### src/rtl/nn_load_sequencer_pkg.sv
// Shared types and width helpers for the NN load sequencer.
// Imported by the address counter and the sequencer top.
package nn_pkg;

  typedef enum logic [2:0] {
    IDLE,
    LOAD_W,
    LOAD_X,
    RUN,
    DONE
  } nn_seq_state_t;

  localparam int MIN_W = 1;

  // Width of a counter over n values, never below one bit
  function automatic int clog2w(input int n);
    return (n > 1) ? $clog2(n) : MIN_W;
  endfunction

endpackage

### src/rtl/nn_load_sequencer_if.sv
// Word stream handshake into the NN load sequencer.
// The master drives valid/data and the slave returns ready.
interface nn_load_sequencer_if #(
  parameter int BIT_SIZE = 8
);
  logic                s_valid;
  logic                s_ready;
  logic [BIT_SIZE-1:0] s_data;

  modport master (output s_valid, output s_data, input s_ready);
  modport slave  (input s_valid, input s_data, output s_ready);
endinterface

### src/rtl/nn_load_sequencer_addr_counter.sv
// Two-level node/layer counter for the load phases.
// Wraps on exact terminal values; last flags the final slot.
module nn_addr_counter
  import nn_pkg::*;
#(
  parameter int SIZE  = 3,
  parameter int DEPTH = 2
) (
  input  logic                      clk,
  input  logic                      rst,
  input  logic                      inc,
  input  logic                      clr,
  output logic [clog2w(SIZE)-1:0]   node,
  output logic [clog2w(DEPTH)-1:0]  layer,
  output logic                      last
);
  localparam int NW = clog2w(SIZE);
  localparam int LW = clog2w(DEPTH);

  logic [NW-1:0] node_q, node_d;
  logic [LW-1:0] layer_q, layer_d;
  logic          node_end, layer_end;

  assign node_end  = node_q == NW'(SIZE - 1);
  assign layer_end = layer_q == LW'(DEPTH - 1);

  always_comb begin
    node_d  = node_q;
    layer_d = layer_q;
    if (clr) begin
      node_d  = '0;
      layer_d = '0;
    end else if (inc) begin
      if (node_end) begin
        node_d  = '0;
        layer_d = layer_end ? '0 : layer_q + LW'(1);
      end else begin
        node_d = node_q + NW'(1);
      end
    end
  end

  always_ff @(posedge clk or posedge rst) begin
    if (rst) begin
      node_q  <= '0;
      layer_q <= '0;
    end else begin
      node_q  <= node_d;
      layer_q <= layer_d;
    end
  end

  assign node  = node_q;
  assign layer = layer_q;
  assign last  = node_end && layer_end;
endmodule

### src/rtl/nn_load_sequencer.sv
// Streams weights then inputs into the NN core, then runs
// the inference window and pulses done.
module nn_load_sequencer
  import nn_pkg::*;
#(
  parameter int LAYER_SIZE  = 3,
  parameter int LAYER_DEPTH = 2,
  parameter int BIT_SIZE    = 8,
  parameter int RUN_TAIL    = 2
) (
  input  logic                            clk,
  input  logic                            rst,
  input  logic                            start,
  input  logic                            load_weights,
  nn_load_sequencer_if.slave              s,
  output logic                            weight_write_enable,
  output logic                            input_write_enable,
  output logic                            input_select,
  output logic [clog2w(LAYER_DEPTH)-1:0]  addr_layer,
  output logic [clog2w(LAYER_SIZE)-1:0]   addr_node,
  output logic [BIT_SIZE-1:0]             data_in,
  output logic                            busy,
  output logic                            done
);
  localparam int AL      = clog2w(LAYER_DEPTH);
  localparam int AN      = clog2w(LAYER_SIZE);
  localparam int RUN_LEN = LAYER_SIZE * LAYER_DEPTH + RUN_TAIL;
  localparam int RW      = clog2w(RUN_LEN);

  nn_seq_state_t      state_q;
  logic               s_ready_q;
  logic               wwe_q, iwe_q, isel_q;
  logic               busy_q, done_q;
  logic [AL-1:0]      al_q;
  logic [AN-1:0]      an_q;
  logic [BIT_SIZE-1:0] data_q;
  logic [RW-1:0]      run_q;

  logic [AN-1:0] cnt_node;
  logic [AL-1:0] cnt_layer;
  logic          cnt_last;
  logic          acc, ld_w, ld_x, node_end;

  assign acc      = s.s_valid && s_ready_q;
  assign ld_w     = state_q == LOAD_W;
  assign ld_x     = (state_q == LOAD_X) && s_ready_q;
  assign node_end = cnt_node == AN'(LAYER_SIZE - 1);

  nn_addr_counter #(
    .SIZE  (LAYER_SIZE),
    .DEPTH (LAYER_DEPTH)
  ) u_cnt (
    .clk   (clk),
    .rst   (rst),
    .inc   (acc && (ld_w || ld_x)),
    .clr   (!(ld_w || ld_x)),
    .node  (cnt_node),
    .layer (cnt_layer),
    .last  (cnt_last)
  );

  // LOAD_X with ready low is the drain cycle of the last input write
  always_ff @(posedge clk or posedge rst) begin
    if (rst) begin
      state_q   <= IDLE;
      s_ready_q <= 1'b0;
      wwe_q     <= 1'b0;
      iwe_q     <= 1'b0;
      isel_q    <= 1'b0;
      busy_q    <= 1'b0;
      done_q    <= 1'b0;
      al_q      <= '0;
      an_q      <= '0;
      data_q    <= '0;
      run_q     <= '0;
    end else begin
      wwe_q  <= 1'b0;
      iwe_q  <= 1'b0;
      done_q <= 1'b0;
      unique case (state_q)
        IDLE: begin
          if (start) begin
            state_q   <= load_weights ? LOAD_W : LOAD_X;
            s_ready_q <= 1'b1;
            busy_q    <= 1'b1;
          end
        end
        LOAD_W: begin
          if (acc) begin
            wwe_q  <= 1'b1;
            data_q <= s.s_data;
            al_q   <= cnt_layer;
            an_q   <= cnt_node;
            if (cnt_last) state_q <= LOAD_X;
          end
        end
        LOAD_X: begin
          if (!s_ready_q) begin
            state_q <= RUN;
            isel_q  <= 1'b1;
            run_q   <= '0;
          end else if (acc) begin
            iwe_q  <= 1'b1;
            data_q <= s.s_data;
            al_q   <= '0;
            an_q   <= cnt_node;
            if (node_end) s_ready_q <= 1'b0;
          end
        end
        RUN: begin
          run_q  <= run_q + RW'(1);
          isel_q <= (int'(run_q) + 1) < LAYER_SIZE;
          if (run_q == RW'(RUN_LEN - 1)) begin
            state_q <= DONE;
            done_q  <= 1'b1;
            isel_q  <= 1'b0;
          end
        end
        DONE: begin
          state_q <= IDLE;
          busy_q  <= 1'b0;
        end
        default: state_q <= IDLE;
      endcase
    end
  end

  assign s.s_ready           = s_ready_q;
  assign weight_write_enable = wwe_q;
  assign input_write_enable  = iwe_q;
  assign input_select        = isel_q;
  assign addr_layer          = al_q;
  assign addr_node           = an_q;
  assign data_in             = data_q;
  assign busy                = busy_q;
  assign done                = done_q;
endmodule

### src/flat_wrapper.sv
// flat-port wrapper written by rule: the top's interface ports become plain ports
module nn_load_sequencer_flat import nn_pkg::*;
#(
  parameter int LAYER_SIZE  = 3,
  parameter int LAYER_DEPTH = 2,
  parameter int BIT_SIZE    = 8,
  parameter int RUN_TAIL    = 2
)
  (clk, rst, start, load_weights, weight_write_enable, input_write_enable, input_select, addr_layer, addr_node, data_in, busy, done, s_s_valid, s_s_data, s_s_ready);
  nn_load_sequencer_if #(.BIT_SIZE(BIT_SIZE)) s_i ();
  input  logic clk;
  input  logic rst;
  input  logic start;
  input  logic load_weights;
  output logic weight_write_enable;
  output logic input_write_enable;
  output logic input_select;
  output logic [clog2w(LAYER_DEPTH)-1:0] addr_layer;
  output logic [clog2w(LAYER_SIZE)-1:0] addr_node;
  output logic [BIT_SIZE-1:0] data_in;
  output logic busy;
  output logic done;
  input wire logic [$bits(s_i.s_valid)-1:0] s_s_valid;
  input wire logic [$bits(s_i.s_data)-1:0] s_s_data;
  output wire logic [$bits(s_i.s_ready)-1:0] s_s_ready;
  assign s_i.s_valid = s_s_valid;
  assign s_i.s_data = s_s_data;
  assign s_s_ready = s_i.s_ready;
  nn_load_sequencer #(.LAYER_SIZE(LAYER_SIZE), .LAYER_DEPTH(LAYER_DEPTH), .BIT_SIZE(BIT_SIZE), .RUN_TAIL(RUN_TAIL)) u_core (.clk(clk), .rst(rst), .start(start), .load_weights(load_weights), .s(s_i), .weight_write_enable(weight_write_enable), .input_write_enable(input_write_enable), .input_select(input_select), .addr_layer(addr_layer), .addr_node(addr_node), .data_in(data_in), .busy(busy), .done(done));
endmodule
### config.mk
export PLATFORM = asap7
export DESIGN_NAME = nn_load_sequencer_flat
export DESIGN_NICKNAME = d
export VERILOG_FILES = /design/src/rtl/nn_load_sequencer_pkg.sv /design/src/rtl/nn_load_sequencer_if.sv /design/src/rtl/nn_load_sequencer_addr_counter.sv /design/src/rtl/nn_load_sequencer.sv /design/src/flat_wrapper.sv
export SDC_FILE = /design/constraint.sdc
export NUM_CORES = 1
export LEC_CHECK = 0
export BUFFER_PORTS_ARGS = -buffer_cell BUFx2_ASAP7_75t_R
export CORE_MARGIN = 1.5
export CORE_UTILIZATION = 45
export CORNER = WC
export DETAILED_ROUTE_END_ITERATION = 8
export PLACE_DENSITY = 0.75
export SLEW_MARGIN = 20
export SYNTH_ARGS = -nofsm -noshare
export SYNTH_HDL_FRONTEND = slang
export SYNTH_HIERARCHICAL = 1
export SYNTH_MINIMUM_KEEP_SIZE = 0
export SYNTH_SLANG_ARGS = --single-unit
### constraint.sdc
# times in ps, capacitances in fF
create_clock -name clk -period 393 [get_ports clk]
set_clock_uncertainty 5 [all_clocks]
set_input_delay 98.25 -clock clk [delete_from_list [all_inputs] [get_ports clk]]
set_output_delay 98.25 -clock clk [all_outputs]
set_load 10 [all_outputs]
== After elaboration in Yosys (flattened, before gate mapping) ==
Index checks and enable logic that the tools add are counted.

* $add $sub $neg: 4
* Order comparisons: 1
* Eq/ne operators: 15
* Multiplexer cells: 41
* Reductions and logical operators: 17

{| class="wikitable"
|+ Operator list
! kind !! count
|-
| < comparator 32 x 3 -> 1 bit (second input constant) || 1
|-
| two-way mux 1 bit || 19
|-
| two-way mux 3 bit || 6
|-
| two-way mux 8 bit || 2
|-
| one-hot mux 8 bit (2 select lines) || 1
|-
| two-way mux 2 bit || 6
|-
| one-hot mux 3 bit (4 select lines) || 1
|-
| inequality test 2 x 1 -> 1 bit (second input constant) || 5
|-
| AND reduction 2 bit || 5
|-
| inequality test 2 bit (second input constant) || 4
|-
| one-hot mux 1 bit (2 select lines) || 4
|-
| nonzero test 2 bit || 4
|-
| == test 3 x 2 -> 1 bit (second input constant) || 2
|-
| == test 3 bit (second input constant) || 2
|-
| one-hot mux 3 bit (2 select lines) || 1
|-
| AND reduction 5 bit || 1
|-
| adder 3 x 1 -> 4 bit (second input constant) || 1
|-
| logical AND 1 bit || 4
|-
| one-hot mux 2 bit (2 select lines) || 1
|-
| AND reduction 4 bit || 1
|-
| adder 3 x 1 -> 3 bit (second input constant) || 1
|-
| == test 3 x 1 -> 1 bit (second input constant) || 1
|-
| zero test 3 bit || 1
|-
| adder 2 x 1 -> 2 bit (second input constant) || 1
|-
| other kinds (3) || 3
|}

* Register bits: 26
* Bits of input ports: 13
* Output and inout port bits: 17
* Word-level logic and storage cells: 91

== Logic depth before layout (Yosys ltp) ==
Gate-level depths: netlist of run 1.

* Word-level depth: 6
* Mapped depth: 8
* Mapped depth without buffers: 7

== Cells and area by module ==
Netlist of run 1, hierarchy kept.

{| class="wikitable"
|+ Modules (own cells, without submodules)
! module !! instances !! cells an instance !! area an instance (um2) !! seq. area each (um2)
|-
| nn_load_sequencer || 1 || 124 || 17.350 || 8.719
|-
| nn_addr_counter || 1 || 21 || 2.741 || 1.137
|}

== Worst setup path after synthesis of run 1 ==
OpenSTA, ideal clock, no wires.

* Path type: reg-to-reg
* From: register u_core.s_ready_q, in the netlist u_core/s.s_ready
* To: register u_core.u_cnt.node_q[0], in the netlist u_core/u_cnt/node[0]
* Setup time: 33.9 ps
* Arrival time: 375.6 ps
* Data required time: 354.1 ps
* Setup slack: -21.4 ps
* Stages on the path, launching flop included: 9
* Path buffers: 1
* Clock period less this slack: 414.4 ps
* Cell sequence: DFFASRHQNx1 > INVx4 > AND3x4 > OAI21x1 > INVx2 > BUFx6f > AND3x1 > AO21x1 > AND2x2

* Word-level cells in the longest chain between the ends: 4
* Elaborated cells between the ends (all ways): 6
* Those cells by class: eq/ne (1); mux (1); reduce/logical (4)

{| class="wikitable"
|+ RTL lines
! element !! RTL line !! text
|-
| start: declaration || nn_load_sequencer.sv:31 || <nowiki>logic s_ready_q;</nowiki>
|-
| start signal: assignment || nn_load_sequencer.sv:66 || <nowiki>s_ready_q <= 1'b0;</nowiki>
|-
| start signal: assignment || nn_load_sequencer.sv:84 || <nowiki>s_ready_q <= 1'b1;</nowiki>
|-
| start signal: assignment || nn_load_sequencer.sv:107 || <nowiki>if (node_end) s_ready_q <= 1'b0;</nowiki>
|-
| logical AND 1 bit || nn_load_sequencer.sv:46 || <nowiki>assign ld_x = (state_q == LOAD_X) && s_ready_q;</nowiki>
|-
| logical OR 1 bit || nn_load_sequencer.sv:55, nn_load_sequencer.sv:56 ||
|-
| logical AND 1 bit || nn_load_sequencer.sv:55 || <nowiki>.inc (acc && (ld_w || ld_x)),</nowiki>
|-
| inequality test 2 bit (no line) || n/a ||
|-
| end signal: assignment || nn_load_sequencer_addr_counter.sv:48 || <nowiki>node_q <= node_d;</nowiki>
|-
| end: declaration || nn_load_sequencer_addr_counter.sv:20 || <nowiki>logic [NW-1:0] node_q, node_d;</nowiki>
|}

Several ways; a longest one is shown, not always the timed one.
A chain may end at the register's enable or synchronous reset.

== Worst setup path after layout of run 1 ==
* From: register u_core.state_q[0]
* To: register u_core.state_q[1]

* Word-level cells in the longest chain between the ends: 3
* Elaborated cells between the ends (all ways): 11
* Those cells by class: eq/ne (8); mux (1); reduce/logical (2)

{| class="wikitable"
|+ RTL lines
! element !! RTL line !! text
|-
| start: declaration || nn_load_sequencer.sv:30 || <nowiki>nn_seq_state_t state_q;</nowiki>
|-
| start signal: assignment || nn_load_sequencer.sv:83 || <nowiki>state_q <= load_weights ? LOAD_W : LOAD_X;</nowiki>
|-
| == test 3 x 1 -> 1 bit (tied with other cells) || nn_load_sequencer.sv:80 || <nowiki>unique case (state_q)</nowiki>
|-
| inequality test 2 x 1 -> 1 bit (no line) or inequality test 2 bit (tied branches) || n/a ||
|-
| AND reduction 5 bit (no line) || n/a ||
|}

Several ways; a longest one is shown, not always the timed one.

==> flow_summary.ini, run 1 <==
[clock_tree]
cts_buffer_depth = 2
htreeDepth = 1
tritoncts = built
insertion_delay_ps = 75
clock_sinks = 26
hold_buffers = 0
ctsRootBufferMaster = BUFx2
cts.clk_slew.worst_paths_ps = 68
cts-buffers-inserted = 3

[status]
outcome = finished, final reports clean

[pwr]
cellPowerDensity_nw_per_um2 = 14100
ir_drop_mv = 2.56
totalPowerFinal_uw = 358
p_leak_uw = 0.241

[logic_synthesis]
avgSynthCellArea_um2 = 0.139
yosysWarnings = 34
ys_seq_area_share_pct = 49.1
synth_flop_cell = DFFASRHQNx1
syn_inst = 145
syn-cell-area_um2 = 20.1
ys_types = 26
yosys_register_bits = 26
synthArstFlopShare_pct = 100

[setup_path]
cp.buffers_inverters = 1
crit_type = flop to flop
required_ps = 446
cp_top_family = compound AO/OA/AOI/OAI gates
slowest_delay_ps = 127
path_cells = BUFx2 -> AND2x2 -> OA211x2 -> AOI221x1 -> OA21x2
slowest_stage = DFFASRHQNx1
cp-end-kind = flop
start_kind = flop
cp_data_arrival_time_ps = 436
cp_max_fo = 5

[placed_design]
io_buffers = 29
hpwlAfterDp_um = 289
gp_congestion = 0.492
placed_area_um2 = 24.9

[route]
routed_wl_um = 361
drtIter0Drc = 22
dr.pass1.iters = 3
drt.antenna.violating_nets = 0
drc = 0
vias = 1425
drt-vias-per-instance = 5.54
wire_per_inst_um = 1.40

[sta]
finalSetupViolCount = 0
whs_ps = 12.6
slew_headroom_pct = 52.5
fin_crit_ps = 384
rsz0062_at_grt = no
post-route-period-util_pct = 97.6
max_freq_mhz = 2610
hold_viol = 0
drv_slew = 0
worst_pin_slew_ps = 152

[global_routing]
overflow = 0
grt_pass1_wl_um = 592
grt_pass1_vias = 1302
grtUsageTotal_pct = 5.05
grt_max_degree = 24

[finish]
drive_gt1_share_pct = 41.6
syn_to_final_growth_pct = 26.7
nNetsFinal = 223
final_area_um2 = 25.5
n_antenna_cell = 0

[floorplan]
core_area_um2 = 43.0
dieArea_um2 = 93.7
start_util_pct = 46.7
pin_count = 30
die_y_um = 9.68
fp.dieW_um = 9.68
core.rowCount = 24

[min_path]
hold_class = primary input to async pin

[flow_run]
maxCapViolations = 0
[state kept, by name, summed over array words and instances (netlist names)]
name	flops
u_core/addr_layer	1
u_core/addr_node	2
u_core/busy	1
u_core/data_in	8
u_core/done	1
u_core/input_select	1
u_core/input_write_enable	1
u_core/run_q	3
u_core/s.s_ready	1
u_core/state_q	3
u_core/u_cnt/layer	1
u_core/u_cnt/node	2
u_core/weight_write_enable	1
[worst register-to-register path: stages, from the launching register on]
cell	delay, ps
DFFASRHQNx1	127
BUFx2	54
AND2x2	44
OA211x2	60
AOI221x1	36
OA21x2	42
[cell type report]
class / count / area [um^2]
Fill cell: 238 / 17.6
Tie cell: 26 / 1.14
Sequential cell: 26 / 9.86
Timing Repair Buffer: 39 / 2.86
Multi-Input combinational cell: 78 / 8.03
Inverter: 36 / 1.78
Tap cell: 48 / 1.40
Clock buffer: 4 / 0.394
[power by group]
group	internal (uW)	leakage, uW	total [uW]	switching [uW]
Sequential	92.7	0.0625	108	15.0
Clock	12.9	0.00613	30.8	17.9
Combinational	81.7	0.172	220	138
Total	187	0.241	358	171
[layout by cell type, fill, tap and decap left out, drive strengths merged, types with 3 or more instances in the layout]
cell type / count
NAND2: 6
INV: 36
DFFASRHQN: 26
OR3: 5
OAI21: 4
AND3: 10
BUF: 43
OA21: 16
TIEHI: 26
OR2: 9
AND2: 6
AO21: 10
NOR2: 3
[repair_timing]
| action | in CTS | in global routing |
|---|---|---|
| gates resized for setup | 0 | 2 |
| setup buffers | 0 | 0 |
| setup endpoints to repair | 0 | 2 |
[synth_stat cells (2+ instances only)]
cell type    instances  share of area, %
AO32x1               2               1.2
INVx1               29               6.3
DFFASRHQNx1         26                49
TIEHIx1              2              0.44
AND3x1               8               3.5
NAND2x1              6               2.6
OR5x1                2               1.2
OR3x1                5               2.2
NOR2x1               3               1.3
INVx4                3               1.3
AND2x2               5               2.2
OA211x2              2               1.2
BUFx6f               3               2.2
INVx2                3              0.87
OA21x2              16               8.1
AO21x1               9               3.9
OR2x2                9               3.9
OAI21x1              4               2.3
[path summary, 6_finish.rpt]
check	to	from	cells after the start	slack, ps
max in group asynchronous	u_core/weight_write_enable$_DFF_PP0_	rst	3	270
setup reg to reg	u_core/state_q[1]$_DFFE_PP0P_	u_core/state_q[0]$_DFFE_PP0P_	5	9
setup / recovery	u_core/state_q[1]$_DFFE_PP0P_	u_core/state_q[0]$_DFFE_PP0P_	5	9
hold reg to reg	u_core/run_q[2]$_DFFE_PP0P_	u_core/run_q[2]$_DFFE_PP0P_	1	88
hold / removal	u_core/u_cnt/layer$_DFFE_PP0P_	rst	2	13
min in group clk	u_core/data_in[2]$_DFFE_PP0P_	s_s_data[2]	3	64
[layer usage]
metal / vias up / wire (um) / global-route usage, %
M1: 564 / - / -
M2: 764 / 134 / 11.1
M3: 74 / 176 / 10.4
M4: 23 / 29 / 1.30
M5: 0 / 21 / 1.62
M6: 0 / 0 / 0
M7: - / 0 / 0
[logic make-up after synthesis]
kind of cell	share of synthesized area (%)
other	0.435
buffers and inverters	11.0
flip-flops	49.1
AO/OA/AOI/OAI	18.9
AND/OR/NAND/NOR	20.5
[through the flow]
stage	TNS [ps]	util, %	setup slack, ps	cells
final	0	59.1	9.45	257
after global routing	0	59.1	2.93	257
after CTS	0	58.9	1.40	257
after detailed placement	0	58.0	16.2	253
after global placement	0	58.0	18.3	253
after floorplan	-39.7	-	-21.1	169
(Power assumes the default switching activity.)
==> inputs of run 2 (changes only) <==
- GPL_ROUTABILITY_DRIVEN: default -> 0
- MAX_ROUTING_LAYER: default -> M5
==> flow_summary.ini, run 2 (synthesis results as in run 1) <==
[placed_design]
io_buffers = 29
hpwlAfterDp_um = 286
placed_area_um2 = 24.9
pre_cts_ws_ps = 16.5

[sta]
drv_slew = 0
whs_ps = 10.5
max_freq_mhz = 2620
worst_pin_slew_ps = 160
hold_viol = 0
rsz0062_at_grt = no
post-route-period-util_pct = 97.3
layout_setup_ws_ps = 10.7
slew_headroom_pct = 49.9
fin_crit_ps = 382
finalSetupViolCount = 0

[clock_tree]
tritoncts = built
insertion_delay_ps = 75
ctsRootBufferMaster = BUFx2
cts_buffer_depth = 2
cts.clk_slew.worst_paths_ps = 70
clock_sinks = 26
htreeDepth = 1
cts-buffers-inserted = 3

[floorplan]
start_util_pct = 46.7
core_area_um2 = 43.0
pin_count = 30
die_y_um = 9.68
dieArea_um2 = 93.7
fp.dieW_um = 9.68
core.rowCount = 24

[route]
vias = 1443
drt.antenna.violating_nets = 0
drtIter0Drc = 35
wire_per_inst_um = 1.40
routed_wl_um = 361
dr.pass1.iters = 2
drt-vias-per-instance = 5.61
drc = 0

[setup_path]
slowest_stage = DFFASRHQNx1
cp-end-kind = flop
required_ps = 446
start_kind = flop
setup.worst_path.start = u_core/state_q[0]$_DFFE_PP0P_
cp_data_arrival_time_ps = 436
slowest_delay_ps = 126
crit_type = flop to flop
cp_max_fo = 5
r2r-start = u_core/state_q[0]$_DFFE_PP0P_
path_cells = BUFx2 -> AND2x2 -> OA211x2 -> AOI221x1 -> OA21x2

[pwr]
p_leak_uw = 0.239
totalPowerFinal_uw = 354
ir_drop_mv = 2.66
cellPowerDensity_nw_per_um2 = 14000

[finish]
syn_to_final_growth_pct = 26.3
final_common_cell = BUFx2
largest_reg_flops = 8
mostFrequentLayoutCells = BUFx2, INVx1, DFFASRHQNx1, TIEHIx1, OA21x2
finish.utilization_pct = 58.9
nNetsFinal = 223
drive_gt1_share_pct = 42.1
n_antenna_cell = 0
final_area_um2 = 25.4

[global_routing]
grt_max_degree = 24
overflow = 0
grt_pass1_wl_um = 569
grtUsageTotal_pct = 6.32
grt_pass1_vias = 1253

[status]
outcome = finished, final reports clean

[flow_run]
maxCapViolations = 0

[min_path]
hold_class = primary input to async pin
## run 2: path summary, 6_finish.rpt
check / end / slack (ps) / cells after the start
setup / recovery: u_core/state_q[1]$_DFFE_PP0P_ / 11 / 5
hold / removal: u_core/u_cnt/node[1]$_DFFE_PP0P_ / 10 / 2
setup reg to reg: u_core/state_q[1]$_DFFE_PP0P_ / 11 / 5
hold reg to reg: u_core/run_q[2]$_DFFE_PP0P_ / 90 / 1
max in group asynchronous: u_core/addr_node[1]$_DFFE_PP0P_ / 268 / 3
min in group clk: u_core/data_in[2]$_DFFE_PP0P_ / 60 / 3
## run 2: worst max-delay path: cells and delay by family, from the launching register on
family,cells,cell delay [ps]
flops,1,126
buf+inv,1,53
compound gates,3,136
simple gates,1,44
## run 2: per-layer routing
layer	part of all wire, %	vias to the layer above	global-route usage, %	routed length, um
M7	0	-	-	0
M6	0	0	-	0
M5	5.8	0	1.72	21
M4	8.3	23	1.34	30
M3	47	92	9.54	171
M2	38	764	11.1	138
M1	-	564	-	-
## run 2: through the flow
stage / std cells / TNS [ps]
3_3_place_gp: 253 / 0
4_1_cts: 257 / 0
3_5_place_dp: 253 / 0
6_report: 257 / 0
2_1_floorplan: 169 / -39.7
5_1_grt: 257 / 0
## run 2: area by class of cell
type                    count  area [um^2]
fillers                   248         17.7
repair buffers             39         2.86
clock buffers               3        0.219
multi-input cells          78         8.03
inverters                  36         1.79
well taps                  48         1.40
flip-flops and latches     26         9.86
clock inverters             1       0.0729
tie cells                  26         1.14
## run 2: power breakdown
group	total, uW	internal (uW)	switching (uW)	leakage [uW]
sequential	108	92.7	15.1	0.0625
clock	26.0	7.17	18.8	0.00389
combinational	220	81.9	138	0.173
total	354	182	172	0.239
## run 2: timing repair
| item | 4_1_cts | 5_1_grt |
|---|---|---|
| setup endpoints to repair | 1 | 2 |
| gates resized for setup | 1 | 2 |
| setup buffers | 0 | 0 |
| hold buffers | 0 | 0 |
| pin swaps | 0 | 1 |
==> inputs of run 3 (changes only) <==
- ABC_CLOCK_PERIOD_IN_PS: default -> 393
- CORE_UTILIZATION: 45 -> 29
- PLACE_DENSITY: 0.75 -> 0.53
==> flow_summary.ini, run 3 (synthesis results as in run 1) <==
[floorplan]
start_util_pct = 30.0
core_area_um2 = 66.9
dieArea_um2 = 128
core.rowCount = 30
fp.dieW_um = 11.3
pin_count = 30
die_y_um = 11.3

[finish]
n_antenna_cell = 0
final_common_cell = BUFx2
nNetsFinal = 223
drive_gt1_share_pct = 41.6
mostFrequentLayoutCells = BUFx2, INVx1, DFFASRHQNx1, TIEHIx1, OA21x2
syn_to_final_growth_pct = 27.9
largest_reg_flops = 8

[setup_path]
cp_data_arrival_time_ps = 426
r2r-start = u_core/state_q[0]$_DFFE_PP0P_
rrSetupSlack_ps = 12
slowest_delay_ps = 127
worstRegToRegCells = 7
cp-end-kind = flop
cp_max_fo = 6
slowest_stage = DFFASRHQNx1
start_kind = flop
required_ps = 438
crit_type = flop to flop
path_cells = INVx3 -> AND2x4 -> AO21x1 -> NAND2x1 -> INVx1 -> AND5x2 -> AO21x2
reg2reg_to = u_core/u_cnt/layer$_DFFE_PP0P_

[placed_design]
io_buffers = 29
hpwlAfterDp_um = 297
pre_cts_ws_ps = 22.9

[pwr]
cellPowerDensity_nw_per_um2 = 13900
p_leak_uw = 0.240
ir_drop_mv = 2.37

[global_routing]
grtUsageTotal_pct = 4.79
grt_pass1_wl_um = 611
grt_max_degree = 24
overflow = 0
grt_pass1_vias = 1329

[sta]
max_freq_mhz = 2620
worst_pin_slew_ps = 158
layout_setup_ws_ps = 11.6
whs_ps = 12.1
hold_viol = 0
slew_headroom_pct = 50.5
drv_slew = 0
rsz0062_at_grt = no
fin_crit_ps = 381
finalSetupViolCount = 0
post-route-period-util_pct = 97.0

[status]
outcome = finished, final reports clean

[clock_tree]
tritoncts = built
cts_setup_buffers = 0
ctsRootBufferMaster = BUFx2
cts-buffers-inserted = 3
htreeDepth = 1
cts_resized = 1
clock_sinks = 26
cts_buffer_depth = 2
hold_buffers = 0
cts.clk_slew.worst_paths_ps = 69
insertion_delay_ps = 75

[route]
wire_per_inst_um = 1.41
dr.pass1.iters = 4
drt.antenna.violating_nets = 0
drc = 0
drt-vias-per-instance = 5.20
routed_wl_um = 380
drtIter0Drc = 19
vias = 1398

[min_path]
hold_class = primary input to async pin

[flow_run]
maxCapViolations = 0
run 3: cell types whose count changed in the layout (fill, tap and decap cells not counted), sizes merged:
| cell | change |
|---|---|
| BUF | +1 |
| INV | -1 |
run 3: per-layer routing:
metal | vias to the layer above | wire length [um] | GRT usage, %
M2 | 754 | 161 | 8.33
M4 | 26 | 16 | 0.607
M7 | - | 0 | -
M5 | 0 | 24 | 1.72
M3 | 54 | 178 | 7.28
M1 | 564 | - | -
M6 | 0 | 0 | -
run 3: worst max-delay path by stage:
stage	startpoint	endpoint	slack, ps	cells past startpoint
after CTS	u_core/s.s_ready$_DFFE_PP0P_	s_s_ready	9	2
after global routing	u_core/state_q[2]$_DFFE_PP0P_	u_core/addr_node[1]$_DFFE_PP0P_	0.03	5
after floorplan	u_core/s.s_ready$_DFFE_PP0P_	u_core/u_cnt/node[0]$_DFFE_PP0P_	-21	8
after global placement	u_core/state_q[1]$_DFFE_PP0P_	u_core/state_q[1]$_DFFE_PP0P_	17	6
final	u_core/state_q[0]$_DFFE_PP0P_	u_core/u_cnt/layer$_DFFE_PP0P_	12	7
after detailed placement	u_core/state_q[2]$_DFFE_PP0P_	u_core/data_in[1]$_DFFE_PP0P_	23	5
run 3: metrics by stage:
stage / area [um^2] / instances / utilization [%] / power [uW] / TNS [ps]
4_1_cts: 25.7 / 269 / 38.4 / 359 / 0
3_3_place_gp: 25.3 / 265 / 37.8 / 329 / 0
2_1_floorplan: 21.1 / 169 / - / 295 / -39.7
3_5_place_dp: 25.3 / 265 / 37.8 / 329 / 0
5_1_grt: 25.7 / 269 / 38.4 / 371 / 0
6_report: 25.7 / 269 / 38.4 / 357 / 0
run 3: critical path, delay by kind of cell (launching register included):
family / cells / cell delay (ps)
buffers and inverters: 2 / 56
and+or+nand+nor: 3 / 116
DFF: 1 / 127
AOI/OAI and AO/OA: 2 / 52
run 3: area by class of cell:
class | count | area [um^2]
clock buffers | 4 | 0.394
fillers | 350 | 41.2
inverters | 36 | 1.78
multi-input cells | 78 | 7.93
flip-flops and latches | 26 | 9.86
well taps | 60 | 1.75
tie cells | 26 | 1.14
repair buffers | 39 | 2.86
run 3: power by group:
group	switching (uW)	internal [uW]
sequential	14.8	92.7
clock	18.2	12.9
combinational	137	80.6
total	170	186
